[config.mk]
export PLATFORM = ihp-sg13g2
export DESIGN_NAME = img_writer
export DESIGN_NICKNAME = d
export VERILOG_FILES = /design/src/rtl/img_writer.sv
export SDC_FILE = /design/constraint.sdc
export NUM_CORES = 1
export LEC_CHECK = 0
export ABC_AREA = 1
export BUFFER_PORTS_ARGS = -buffer_cell sg13g2_buf_4
export CAP_MARGIN = 20
export CORE_UTILIZATION = 45
export CTS_CLUSTER_SIZE = 6
export DETAILED_ROUTE_END_ITERATION = 16
export PLACE_DENSITY_LB_ADDON = 0.05
export SYNTH_ARGS = -nofsm -noshare
export SYNTH_HDL_FRONTEND = slang
export SYNTH_SLANG_ARGS = --single-unit
[constraint.sdc]
create_clock -name clk -period 2.9 [get_ports clk]
set_input_delay 0.145 -clock clk [delete_from_list [all_inputs] [get_ports clk]]
set_output_delay 0.145 -clock clk [all_outputs]
set_load 0.1 [all_outputs]
[src/rtl/img_writer.sv]
// img_writer: Avalon-MM slave that turns software-pushed pixels into a
// VGA-style stream (RGB, active-low HSYNC/VSYNC, frame_start) with its own
// sync timing. A small FIFO decouples bus writes from the pixel clock.
module img_writer #(
  parameter int H_ACTIVE   = 640,
  parameter int H_FP       = 16,
  parameter int H_SYNC     = 96,
  parameter int H_BP       = 48,
  parameter int V_ACTIVE   = 480,
  parameter int V_FP       = 10,
  parameter int V_SYNC     = 2,
  parameter int V_BP       = 33,
  parameter int FIFO_DEPTH = 16
) (
  input  logic        clk,
  input  logic        reset_n,
  input  logic [23:0] writedata,
  input  logic        write,
  input  logic        read,
  input  logic        chipselect,
  input  logic        address,
  output logic [23:0] readdata,
  output logic [7:0]  VGA_R,
  output logic [7:0]  VGA_G,
  output logic [7:0]  VGA_B,
  output logic        HSYNC,
  output logic        VSYNC,
  output logic        frame_start
);

  localparam int H_TOTAL = H_ACTIVE + H_FP + H_SYNC + H_BP;
  localparam int V_TOTAL = V_ACTIVE + V_FP + V_SYNC + V_BP;
  localparam int AW      = (FIFO_DEPTH > 1) ? $clog2(FIFO_DEPTH) : 1;

  localparam logic [11:0] H_ACT_C   = 12'(H_ACTIVE);
  localparam logic [11:0] H_SYNC_S  = 12'(H_ACTIVE + H_FP);
  localparam logic [11:0] H_SYNC_E  = 12'(H_ACTIVE + H_FP + H_SYNC);
  localparam logic [11:0] H_LAST_C  = 12'(H_TOTAL - 1);
  localparam logic [11:0] V_ACT_C   = 12'(V_ACTIVE);
  localparam logic [11:0] V_SYNC_S  = 12'(V_ACTIVE + V_FP);
  localparam logic [11:0] V_SYNC_E  = 12'(V_ACTIVE + V_FP + V_SYNC);
  localparam logic [11:0] V_LAST_C  = 12'(V_TOTAL - 1);
  localparam logic [7:0]  DEPTH_C   = 8'(FIFO_DEPTH);
  localparam logic [AW-1:0] PTR_LAST_C = AW'(FIFO_DEPTH - 1);

  // Pixel storage and FIFO bookkeeping
  logic [23:0]   mem_q [FIFO_DEPTH];
  logic [AW-1:0] wrPtr_q, wrPtr_d;
  logic [AW-1:0] rdPtr_q, rdPtr_d;
  logic [7:0]    level_q, level_d;

  // Control/status and raster position
  logic        enable_q, enable_d;
  logic        overflow_q, overflow_d;
  logic        underflow_q, underflow_d;
  logic [11:0] hcnt_q, hcnt_d;
  logic [11:0] vcnt_q, vcnt_d;

  // Registered video outputs
  logic [23:0] rgb_q, rgb_d;
  logic        hsync_q, hsync_d;
  logic        vsync_q, vsync_d;
  logic        frameStart_q, frameStart_d;

  // Decoded bus strobes and per-cycle datapath conditions
  logic        busWr, pushReq, ctrlWr, stopReq, flagClr;
  logic        run, active, fifoEmpty, fifoFull, pop, push, flush;
  logic [23:0] headPixel;

  assign busWr     = chipselect & write;
  assign pushReq   = busWr & ~address;
  assign ctrlWr    = busWr & address;
  // A control write with bit0 clear stops the raster in this very cycle.
  assign stopReq   = ctrlWr & ~writedata[0];
  assign flagClr   = ctrlWr & writedata[1];
  assign run       = enable_q & ~stopReq;
  assign active    = (hcnt_q < H_ACT_C) && (vcnt_q < V_ACT_C);
  assign fifoEmpty = (level_q == 8'd0);
  assign fifoFull  = (level_q == DEPTH_C);
  assign pop       = run & active & ~fifoEmpty;
  // When full, a push only fits if the same cycle frees a slot.
  assign push      = pushReq & (~fifoFull | pop);
  // Only the enabled->disabled transition flushes, so a prefill survives.
  assign flush     = enable_q & stopReq;
  assign headPixel = mem_q[rdPtr_q];

  // Next-state logic for FIFO, flags, raster counters and video outputs
  always_comb begin
    enable_d     = ctrlWr ? writedata[0] : enable_q;
    wrPtr_d      = wrPtr_q;
    rdPtr_d      = rdPtr_q;
    level_d      = level_q;
    hcnt_d       = hcnt_q;
    vcnt_d       = vcnt_q;
    rgb_d        = 24'd0;
    hsync_d      = 1'b1;
    vsync_d      = 1'b1;
    frameStart_d = 1'b0;

    if (flush) begin
      wrPtr_d = '0;
      rdPtr_d = '0;
      level_d = 8'd0;
    end else begin
      if (push) begin
        wrPtr_d = (wrPtr_q == PTR_LAST_C) ? '0 : wrPtr_q + AW'(1);
      end
      if (pop) begin
        rdPtr_d = (rdPtr_q == PTR_LAST_C) ? '0 : rdPtr_q + AW'(1);
      end
      case ({push, pop})
        2'b10:   level_d = level_q + 8'd1;
        2'b01:   level_d = level_q - 8'd1;
        default: level_d = level_q;
      endcase
    end

    overflow_d  = (overflow_q & ~flagClr) | (pushReq & fifoFull & ~pop);
    underflow_d = (underflow_q & ~flagClr) | (run & active & fifoEmpty);

    if (!run) begin
      hcnt_d = 12'd0;
      vcnt_d = 12'd0;
    end else begin
      if (hcnt_q == H_LAST_C) begin
        hcnt_d = 12'd0;
        vcnt_d = (vcnt_q == V_LAST_C) ? 12'd0 : vcnt_q + 12'd1;
      end else begin
        hcnt_d = hcnt_q + 12'd1;
      end
      rgb_d        = (active && !fifoEmpty) ? headPixel : 24'd0;
      hsync_d      = !((hcnt_q >= H_SYNC_S) && (hcnt_q < H_SYNC_E));
      vsync_d      = !((vcnt_q >= V_SYNC_S) && (vcnt_q < V_SYNC_E));
      frameStart_d = (hcnt_q == 12'd0) && (vcnt_q == 12'd0);
    end
  end

  // State and output registers with asynchronous active-low reset
  always_ff @(posedge clk or negedge reset_n) begin
    if (!reset_n) begin
      wrPtr_q      <= '0;
      rdPtr_q      <= '0;
      level_q      <= 8'd0;
      enable_q     <= 1'b0;
      overflow_q   <= 1'b0;
      underflow_q  <= 1'b0;
      hcnt_q       <= 12'd0;
      vcnt_q       <= 12'd0;
      rgb_q        <= 24'd0;
      hsync_q      <= 1'b1;
      vsync_q      <= 1'b1;
      frameStart_q <= 1'b0;
    end else begin
      wrPtr_q      <= wrPtr_d;
      rdPtr_q      <= rdPtr_d;
      level_q      <= level_d;
      enable_q     <= enable_d;
      overflow_q   <= overflow_d;
      underflow_q  <= underflow_d;
      hcnt_q       <= hcnt_d;
      vcnt_q       <= vcnt_d;
      rgb_q        <= rgb_d;
      hsync_q      <= hsync_d;
      vsync_q      <= vsync_d;
      frameStart_q <= frameStart_d;
    end
  end

  // FIFO storage write port; contents need no reset since level gates reads
  always_ff @(posedge clk) begin
    if (push) begin
      mem_q[wrPtr_q] <= writedata;
    end
  end

  // Zero-wait-state read mux for status and raster position
  always_comb begin
    readdata = 24'd0;
    if (chipselect && read) begin
      if (address) begin
        readdata = {vcnt_q, hcnt_q};
      end else begin
        readdata = {13'd0, overflow_q, underflow_q, enable_q, level_q};
      end
    end
  end

  assign VGA_R       = rgb_q[23:16];
  assign VGA_G       = rgb_q[15:8];
  assign VGA_B       = rgb_q[7:0];
  assign HSYNC       = hsync_q;
  assign VSYNC       = vsync_q;
  assign frame_start = frameStart_q;

endmodule

==> results of run 1 <==
[cell type report]
type / instances / area, µm² / area share, %
multi-input cells: 1608 / 13800 / 29.2
inverters: 109 / 635 / 1.35
flip-flops and latches: 454 / 22200 / 47.2
repair buffers: 364 / 3320 / 7.03
clock buffers: 97 / 4400 / 9.33
diodes: 2 / 10.9 / 0.0231
tie cells: 384 / 2790 / 5.91
clock inverters: 1 / 7.26 / 0.0154
[metrics by stage]
stage	power, W	utilization (%)
floorplan	0.0149	-
global placement	0.0164	50.0
detailed placement	0.0165	50.0
CTS	0.0235	55.3
global route	0.0245	55.3
finish	0.0235	55.3
[flip-flops by register name, summed over array words and instances, names as in the netlist]
register and flops:
mem_q 384, rgb_q 24, hcnt_q 12, vcnt_q 12
level_q 8, rdPtr_q 4, wrPtr_q 4, HSYNC 1
VSYNC 1, enable_q 1, frame_start 1, overflow_q 1
underflow_q 1
[path summary, 6_finish.rpt]
kind / start / to / slack (ns) / depth (start not counted)
max: rdPtr_q[1] / rgb_q[21] / 0.75 / 9
min: reset_n / rdPtr_q[3] / 0.07 / 1
max reg2reg: rdPtr_q[1] / rgb_q[21] / 0.75 / 9
min reg2reg: mem_q[13][23] / mem_q[13][23] / 0.29 / 2
max in group asynchronous: reset_n / vcnt_q[10] / 2.08 / 4
min in group clk: writedata[11] / mem_q[7][11] / 0.07 / 3
[cells by family (layout without fill, tap and decap cells)]
family | count (synthesis) | count (layout)
xor+xnor | 8 | 8
simple gates | 942 | 942
buf+inv | 308 | 571
compound gates | 658 | 658
flops | 454 | 454
other cells | 1 | 386
[power groups by stage]
stage	logic, W	clock network [W]	registers, W
floorplan	0.00302	0	0.0119
global placement	0.00460	0	0.0118
detailed placement	0.00466	0	0.0118
CTS	0.00469	0.00703	0.0118
global route	0.00527	0.00729	0.0119
finish	0.00472	0.00700	0.0118
[worst max-delay path, stage by stage (launching register included)]
cell and delay, ns:
dfrbpq_1 0.26, nor2_1 0.07, buf_1 0.24, inv_1 0.30, buf_1 0.27, buf_1 0.24
a21oi_1 0.07, a22oi_1 0.12, nand4_1 0.19, a221oi_1 0.23
[synth_stat cells, types with 3 or more instances]
master,n
nor4_1,49
a21oi_1,109
a21o_1,18
nor2_1,207
buf_4,51
a22oi_1,13
nand3_1,39
buf_2,37
nand2_1,507
dfrbpq_1,454
buf_8,8
a221oi_1,12
buf_1,101
nand2_2,29
inv_1,96
nor2_2,8
nor2b_1,7
nand2b_2,3
nor3_1,47
nor2b_2,3
o21ai_1,505
and2_1,5
nand2b_1,12
xnor2_1,8
or4_1,5
inv_2,10
nor3_2,3
nand4_1,14
[layer usage]
metal / track usage (%) / up-vias / wire length [µm]
Metal3: 18.5 / 345 / 41600
Metal4: 0.0749 / 5 / 2100
Metal2: 26.0 / 8398 / 46100
Metal5: 0 / - / 19
Metal1: - / 9190 / -
[what timing repair did]
item / CTS / global route
endpoints found under the hold margin: 9 / 0
setup endpoints to repair: 0 / 0
hold buffers: 9 / 0
==> results.ini, run 1 <==
[critical_path]
timing.critical_path.required_ns = 3.06
critical_path.startpoint_type = flip-flop
worst-path-max-fanout = 8
end_kind = flip-flop
worstSetupPathType = flip-flop to flip-flop
cp.arrival_ns = 2.31

[grt]
grt-ovfl-total = 0
antenna_found_initial = 0
grt_pass1_vias = 18500
grt_pass1_wl_um = 135000
grt_max_degree = 17
track_usage_pct = 11.0

[clock_tree]
clkSinkCount = 454
cts-resized-gates = 0
path_clk_slew_ns = 0.02
root_buffer = buf_16
clk_latency_ns = 0.34
cts_tree = built
cts_setup_buffers = 0
h-tree-depth = 4
cts_max_path_buffers = 3
cts_buffers = 93

[power]
p_clk_share_pct = 29.8
power.density_mw_per_mm2 = 498
intPower_w = 0.0174
swShare_pct = 25.7
max-vdd-ir-drop_uv = 11300
power_frac_seq_pct = 50.1
leakagePower_nw = 2650
combPwrFrac_pct = 20.1
power.switching_w = 0.00604

[detailed_routing]
remaining_drc_errors = 0
drt-total-wl_um = 89800
via_per_inst = 5.94
post_drt_wl_per_cell_um = 29.8
first_pass_iters = 5
num_vias = 17900
final_antenna_net_count = 0
initialDrtViolationCount = 861

[yosys]
synthTopCellsByArea = dfrbpq_1, o21ai_1, nand2_1
synthCells = 2371
synthFlopType = dfrbpq_1
seq_area_frac_synth_pct = 57.4
ys_warn_count = 1
synth_compound_gate_area_share_pct = 15.8
synth.mux.area_fraction_pct = 0
synth.distinct_cells = 35
synth_simple_gate_area_share_pct = 19.4
ys_ff_latch = 454
syn_area_mm2 = 0.0387
synth_top_area_share_pct = 57.4
synth_comb_area_leader = simple AND/OR/NAND/NOR gates
syn-mean-instance-area_um2 = 16.3
synth-xor-area-share_pct = 0.300
synth_top_area_cell = dfrbpq_1

[timing]
tightest_slew_ns = 0.541
final.setup.tns_ns = 0
rsz0062_at_grt = no
relSlewSlack_pct = 78.4
final-max-slew-violation-count = 0
setup_slack_ns = 0.750
drv_fanout = 1
hold_violations = 0
setup_viol = 0
period_needed_ns = 2.15
max_freq_mhz = 465
finalCritPeriodShare_pct = 74.1
hold_slack_ns = 0.0661
skew_ns = 0.0121

[placed_design]
placed_cell_area_mm2 = 0.0426
port_buffers = 80
gp_congestion = 0.466
dpl.hpwl_um = 67600
dpl_worst_slack_ns = 0.753
dp_cells = 2910

[layout]
final_common_cell = nand2_1
final_cells = 3019
nNetsFinal = 3044
nFillCells = 4735
area_growth_pct = 21.8
postLayoutCellArea_mm2 = 0.0472
final_cell_mix = nand2_1, o21ai_1, dfrbpq_1
drive_above_1_share_pct = 8.02

[floorplan]
dieArea_mm2 = 0.108
ios = 81
die_w_um = 328
taps = 0
initial_core_util_pct = 45.5
rows = 77
die_y_um = 328
core_mm2 = 0.0852

[outcome]
violations = max-fanout violations
status = finished with violations

[hold_path]
hp-class = input port to async pin

[flow_run]
cap_violations = 0

(Power assumes the default switching activity.)
==> run 2: changes to the inputs <==
Clock period 2.9 ns to 2.2 ns, I/O delays scaled along.
==> run 2 against run 1 <==
Net effect:
- the run still ends with max-fanout violations unresolved
- first-iteration DRC count increased by 6.6%
- sequential share of layout area fell by 0.45 points
- maximum frequency up 12%
- critical path type unchanged
==> results.ini, run 2 (synthesis results as in run 1) <==
[outcome]
status = finished with violations
violations = max-fanout violations

[critical_path]
worst-path-max-fanout = 6  ; -2
worstSetupPathType = flip-flop to flip-flop
reg2regPathDepth = 15  ; +6
critical_path.startpoint_type = flip-flop
end_kind = flip-flop
cp.arrival_ns = 2.10  ; -0.21 ns
timing.critical_path.required_ns = 2.38  ; -0.68 ns

[grt]
grt-ovfl-total = 0  ; unchanged
antenna_found_initial = 0  ; unchanged
grt_max_degree = 17  ; unchanged
grt_pass1_wl_um = 131000  ; -2.7%
track_usage_pct = 10.6  ; -0.39 points
grt_pass1_vias = 18200  ; -1.4%

[clock_tree]
cts_max_path_buffers = 3  ; unchanged
clkSinkCount = 454  ; unchanged
cts_setup_buffers = 0  ; unchanged
clk_latency_ns = 0.33  ; about the same
cts_tree = built
root_buffer = buf_16
h-tree-depth = 4  ; unchanged
path_clk_slew_ns = 0.02  ; about the same
cts_buffers = 93  ; unchanged

[flow_run]
cap_violations = 0  ; unchanged

[layout]
final_cell_mix = nand2_1, o21ai_1, dfrbpq_1
largestRegisters = mem_q (384), rgb_q (24)
drive_above_1_share_pct = 10.0  ; +2.0 points
regMostFlops = mem_q
antenna-diode-count = 0  ; -2
area_growth_pct = 22.9
nNetsFinal = 3066  ; +0.72%
final_cells = 3039  ; +0.66%
final_common_cell = nand2_1
largest_reg_flops = 384  ; unchanged
post-route-util_pct = 55.9  ; +0.53 points

[hold_path]
hold_depth = 3
hp-class = input port to flip-flop

[floorplan]
die_w_um = 328  ; unchanged
taps = 0  ; unchanged
die_y_um = 328  ; unchanged
rows = 77  ; unchanged
dieArea_mm2 = 0.108  ; unchanged
ios = 81  ; unchanged
initial_core_util_pct = 45.5  ; unchanged
core_mm2 = 0.0852  ; unchanged

[timing]
hold_slack_ns = 0.0466  ; -0.0195 ns
max_freq_mhz = 521  ; +12%
rsz0062_at_grt = no
final.setup.tns_ns = 0  ; unchanged
finalCritPeriodShare_pct = 87.3  ; +13 points
setup_viol = 0  ; unchanged
hold_violations = 0  ; unchanged
relSlewSlack_pct = 85.6  ; +7.2 points
drv_fanout = 1  ; unchanged
skew_ns = 0.0103  ; -0.00178 ns
tightest_slew_ns = 0.361  ; -0.181 ns
final-max-slew-violation-count = 0  ; unchanged
period_needed_ns = 1.92  ; -0.229 ns

[power]
leakagePower_nw = 2640  ; -0.22%
swShare_pct = 25.5  ; -0.20 points
intPower_w = 0.0231  ; +32%
power_frac_seq_pct = 50.0  ; about the same
power.switching_w = 0.00790  ; +31%
p_clk_share_pct = 29.7  ; about the same
power.density_mw_per_mm2 = 650  ; +31%
max-vdd-ir-drop_uv = 14700  ; +30%
combPwrFrac_pct = 20.2  ; about the same

[detailed_routing]
post_drt_wl_per_cell_um = 29.0  ; -2.5%
drt-total-wl_um = 88200  ; -1.8%
remaining_drc_errors = 0  ; unchanged
final_antenna_net_count = 0  ; unchanged
num_vias = 17900  ; -0.49%
via_per_inst = 5.87  ; -1.1%
first_pass_iters = 5  ; unchanged
initialDrtViolationCount = 918  ; +6.6%

[placed_design]
gp_congestion = 0.474  ; +1.7%
dp_cells = 2931  ; +0.72%
dpl.hpwl_um = 66500  ; -1.5%
port_buffers = 80  ; unchanged

run 2: cell count changes in the layout (fill, tap and decap cells not counted), sizes merged:
cell / delta
dlygate4sd3: +1
antennanp: -2
buf: +21
run 2: layer usage:
metal	global-route usage [%]	vias to the layer above	routed length [µm]
Metal2	24.7	8345	45400
Metal3	18.2	278	40900
Metal4	0	2	1840
Metal1	-	9225	-
Metal5	0	-	9
run 2: final timing paths:
path                                     from             to  slack [ns]
min in group asynchronous             reset_n     level_q[7]        0.39
worst max-delay path                vcnt_q[9]     level_q[6]        0.28
max in group asynchronous             reset_n       rgb_q[8]        1.22
worst max register to register      vcnt_q[9]     level_q[6]        0.28
worst min-delay path             writedata[2]   mem_q[15][2]        0.05
worst min register to register  mem_q[14][11]  mem_q[14][11]        0.29
run 2: critical path, stage by stage (launching register included):
cell      delay (ns)
dfrbpq_1        0.19
inv_1           0.07
nand3_1         0.15
inv_2           0.06
nand2_2         0.09
inv_2           0.05
nand4_1         0.23
buf_1           0.20
buf_1           0.13
xnor2_1         0.15
inv_1           0.08
nand3_1         0.09
nand2_1         0.06
xnor2_1         0.10
nand2_1         0.08
o21ai_1         0.06
run 2: layout make-up:
cell class	count	area (µm²)
tie cells	384	2790
clock inverters	1	7.26
flip-flops and latches	454	22200
clock buffers	97	4400
repair buffers	386	3780
inverters	109	635
fillers	4630	37600
multi-input cells	1608	13800
run 2: power groups by stage:
stage	clock network [W]	logic, W	registers, W
after global routing	0.00958	0.00700	0.0157
after global placement	0	0.00615	0.0155
after CTS	0.00926	0.00626	0.0155
final	0.00920	0.00626	0.0155
after floorplan	0	0.00399	0.0156
after detailed placement	0	0.00622	0.0156
run 2: repair_timing:
action,in CTS,in global routing
hold buffers,10,0
setup endpoints to repair,0,8
hold endpoints to repair,17,0
resized for setup,0,1
run 2: per-stage QoR:
stage / area, µm² / worst slack, ns / power (W)
after floorplan: 41500 / 0.681 / 0.0196
after global placement: 43000 / 0.0456 / 0.0217
after detailed placement: 43000 / 0.0700 / 0.0218
after CTS: 47600 / 0.0584 / 0.0310
after global routing: 47600 / 0.104 / 0.0322
final: 47600 / 0.280 / 0.0310
==> run 3: changes to the inputs <==
Settings changed: CORE_MARGIN set to 25.
==> run 3 against run 2 <==
Net effect:
- the flow still finishes with violations (max-fanout violations)
- clock power about the same
- sequential power barely moved
- largest power group unchanged
- sequential share of layout area shrank 0.068 points
- hold slack better by 0.013 ns
- wire length hardly changed
- via count is 0.68% lower
==> results.ini, run 3 (synthesis results as in run 1) <==
[outcome]
violations = max-fanout violations
status = finished with violations

[critical_path]
end_kind = flip-flop
worst-path-max-fanout = 8  ; +2
worstSetupPathType = flip-flop to flip-flop
worstReg2RegStart = vcnt_q[9]
r2r_end = mem_q[0][12]
reg2regPathDepth = 15  ; unchanged
cp.arrival_ns = 2.18  ; +0.08 ns
critical_path.startpoint_type = flip-flop
regToRegSetupSlack_ns = 0.22  ; -0.06 ns
timing.critical_path.required_ns = 2.39  ; about the same

[clock_tree]
cts_tree = built
root_buffer = buf_16
path_clk_slew_ns = 0.02  ; about the same
h-tree-depth = 4  ; unchanged
clk_latency_ns = 0.35  ; +0.02 ns
cts-resized-gates = 0  ; unchanged
cts_buffers = 93  ; unchanged
clkSinkCount = 454  ; unchanged
cts_max_path_buffers = 3  ; unchanged

[floorplan]
rows = 77  ; unchanged
die_y_um = 343  ; +4.6%
core_mm2 = 0.0852  ; unchanged
taps = 0  ; unchanged
ios = 81  ; unchanged
initial_core_util_pct = 45.5  ; unchanged
die_w_um = 343  ; +4.6%
dieArea_mm2 = 0.118  ; +9.3%

[detailed_routing]
remaining_drc_errors = 0  ; unchanged
drt-total-wl_um = 88200  ; about the same
initialDrtViolationCount = 958  ; +4.4%
post_drt_wl_per_cell_um = 29.0  ; -0.14%
final_antenna_net_count = 0  ; unchanged
num_vias = 17700  ; -0.68%
first_pass_iters = 5  ; unchanged
via_per_inst = 5.83  ; -0.81%

[placed_design]
port_buffers = 80  ; unchanged
dpl.hpwl_um = 66000  ; -0.83%
gp_congestion = 0.481  ; +1.6%

[power]
power.density_mw_per_mm2 = 649  ; -0.15%
p_total_w = 0.0310  ; about the same
leakagePower_nw = 2620  ; -0.78%
max-vdd-ir-drop_uv = 31900  ; +120%

[hold_path]
hold_depth = 3  ; unchanged
hp-class = input port to flip-flop
hold_end = mem_q[2][5]
min-delay-start = writedata[5]

[layout]
largest_reg_flops = 384  ; unchanged
final_common_cell = nand2_1
largestRegisters = mem_q (384), rgb_q (24)
nFillCells = 4710  ; +1.7%
nNetsFinal = 3070  ; +0.13%
regMostFlops = mem_q
drive_above_1_share_pct = 10.0  ; +0.020 points
final_cell_mix = nand2_1, o21ai_1, dfrbpq_1
antenna-diode-count = 0  ; unchanged
area_growth_pct = 23.1

[timing]
drv_fanout = 1  ; unchanged
hold_violations = 0  ; unchanged
finalCritPeriodShare_pct = 90.1  ; +2.8 points
final.setup.tns_ns = 0  ; unchanged
final-max-slew-violation-count = 0  ; unchanged
relSlewSlack_pct = 84.0  ; -1.7 points
rsz0062_at_grt = no
period_needed_ns = 1.98  ; +0.0619 ns
max_freq_mhz = 504  ; -3.1%
skew_ns = 0.0239  ; +0.0136 ns
tightest_slew_ns = 0.402  ; +0.0415 ns
setup_viol = 0  ; unchanged

[grt]
grt_pass1_vias = 18000  ; -0.92%
grt-ovfl-total = 0  ; unchanged
top_usage_layer = Metal2
gr-usage-metal3_pct = 16.2  ; -2.0 points
grt_pass1_wl_um = 132000  ; +0.18%
grt_max_degree = 17  ; unchanged
track_usage_pct = 9.75  ; -0.83 points
use_metal4_pct = 0.0396  ; +0.040 points
antenna_found_initial = 0  ; unchanged
grtUsagemetal2_pct = 23.4  ; -1.3 points

[flow_run]
cap_violations = 0  ; unchanged

## run 3: worst max-delay path: stages (launching register included)
cell and delay, ns:
dfrbpq_1 0.19, inv_1 0.07, nand3_1 0.16, inv_2 0.07, nand2_2 0.10, inv_2 0.05, nand2_2 0.05, nand3_1 0.07
nand2_2 0.10, inv_4 0.06, nand2b_2 0.06, nor2_2 0.13, nand2_2 0.27, buf_4 0.19, buf_2 0.14, o21ai_1 0.12
## run 3: how the worst max path moves through the flow
stage / start / to / slack (ns) / cells after the start
after CTS: vcnt_q[9] / level_q[7] / 0.23 / 15
after floorplan: hcnt_q[10] / level_q[7] / 0.68 / 17
after global routing: vcnt_q[9] / mem_q[1][5] / 0.001 / 15
after global placement: vcnt_q[9] / level_q[7] / 0.26 / 15
after detailed placement: vcnt_q[9] / level_q[7] / 0.21 / 15
final: vcnt_q[9] / mem_q[0][12] / 0.22 / 15
## run 3: final cells by class
| type | count | area [µm²] | share of cell area, % |
|---|---|---|---|
| clock buffers | 97 | 4400 | 9.23 |
| clock inverters | 1 | 7.26 | 0.0152 |
| inverters | 109 | 635 | 1.33 |
| multi-input cells | 1608 | 13800 | 28.9 |
| flip-flops and latches | 454 | 22200 | 46.6 |
| tie cells | 384 | 2790 | 5.84 |
| repair buffers | 390 | 3850 | 8.07 |
## run 3: report_power, final
group | internal [W] | switching, W
clock | 0.00639 | 0.00281
combinational | 0.00211 | 0.00419
sequential | 0.0146 | 0.000885
## run 3: routing by layer
| metal | share of wire (%) | wire [µm] |
|---|---|---|
| Metal4 | 1.5 | 1320 |
| Metal2 | 53 | 46300 |
| Metal3 | 46 | 40500 |
| Metal5 | 0 | 0 |
## run 3: what timing repair did
action,4_1_cts,5_1_grt
setup buffers,0,2
setup endpoints to repair,0,8
hold buffers,14,3
hold endpoints to repair,28,5
## run 3: stage by stage
stage	setup slack (ns)	std cells	instance area (µm²)	hold slack (ns)	util [%]
4_1_cts	0.226	3038	47600	0.00335	55.9
5_1_grt	0.00149	3043	47700	0.0136	56.0
6_report	0.218	3043	47700	0.0593	56.0
2_1_floorplan	0.681	2754	41500	0.207	-
3_3_place_gp	0.261	2926	43000	0.278	50.4
3_5_place_dp	0.213	2926	43000	0.281	50.4
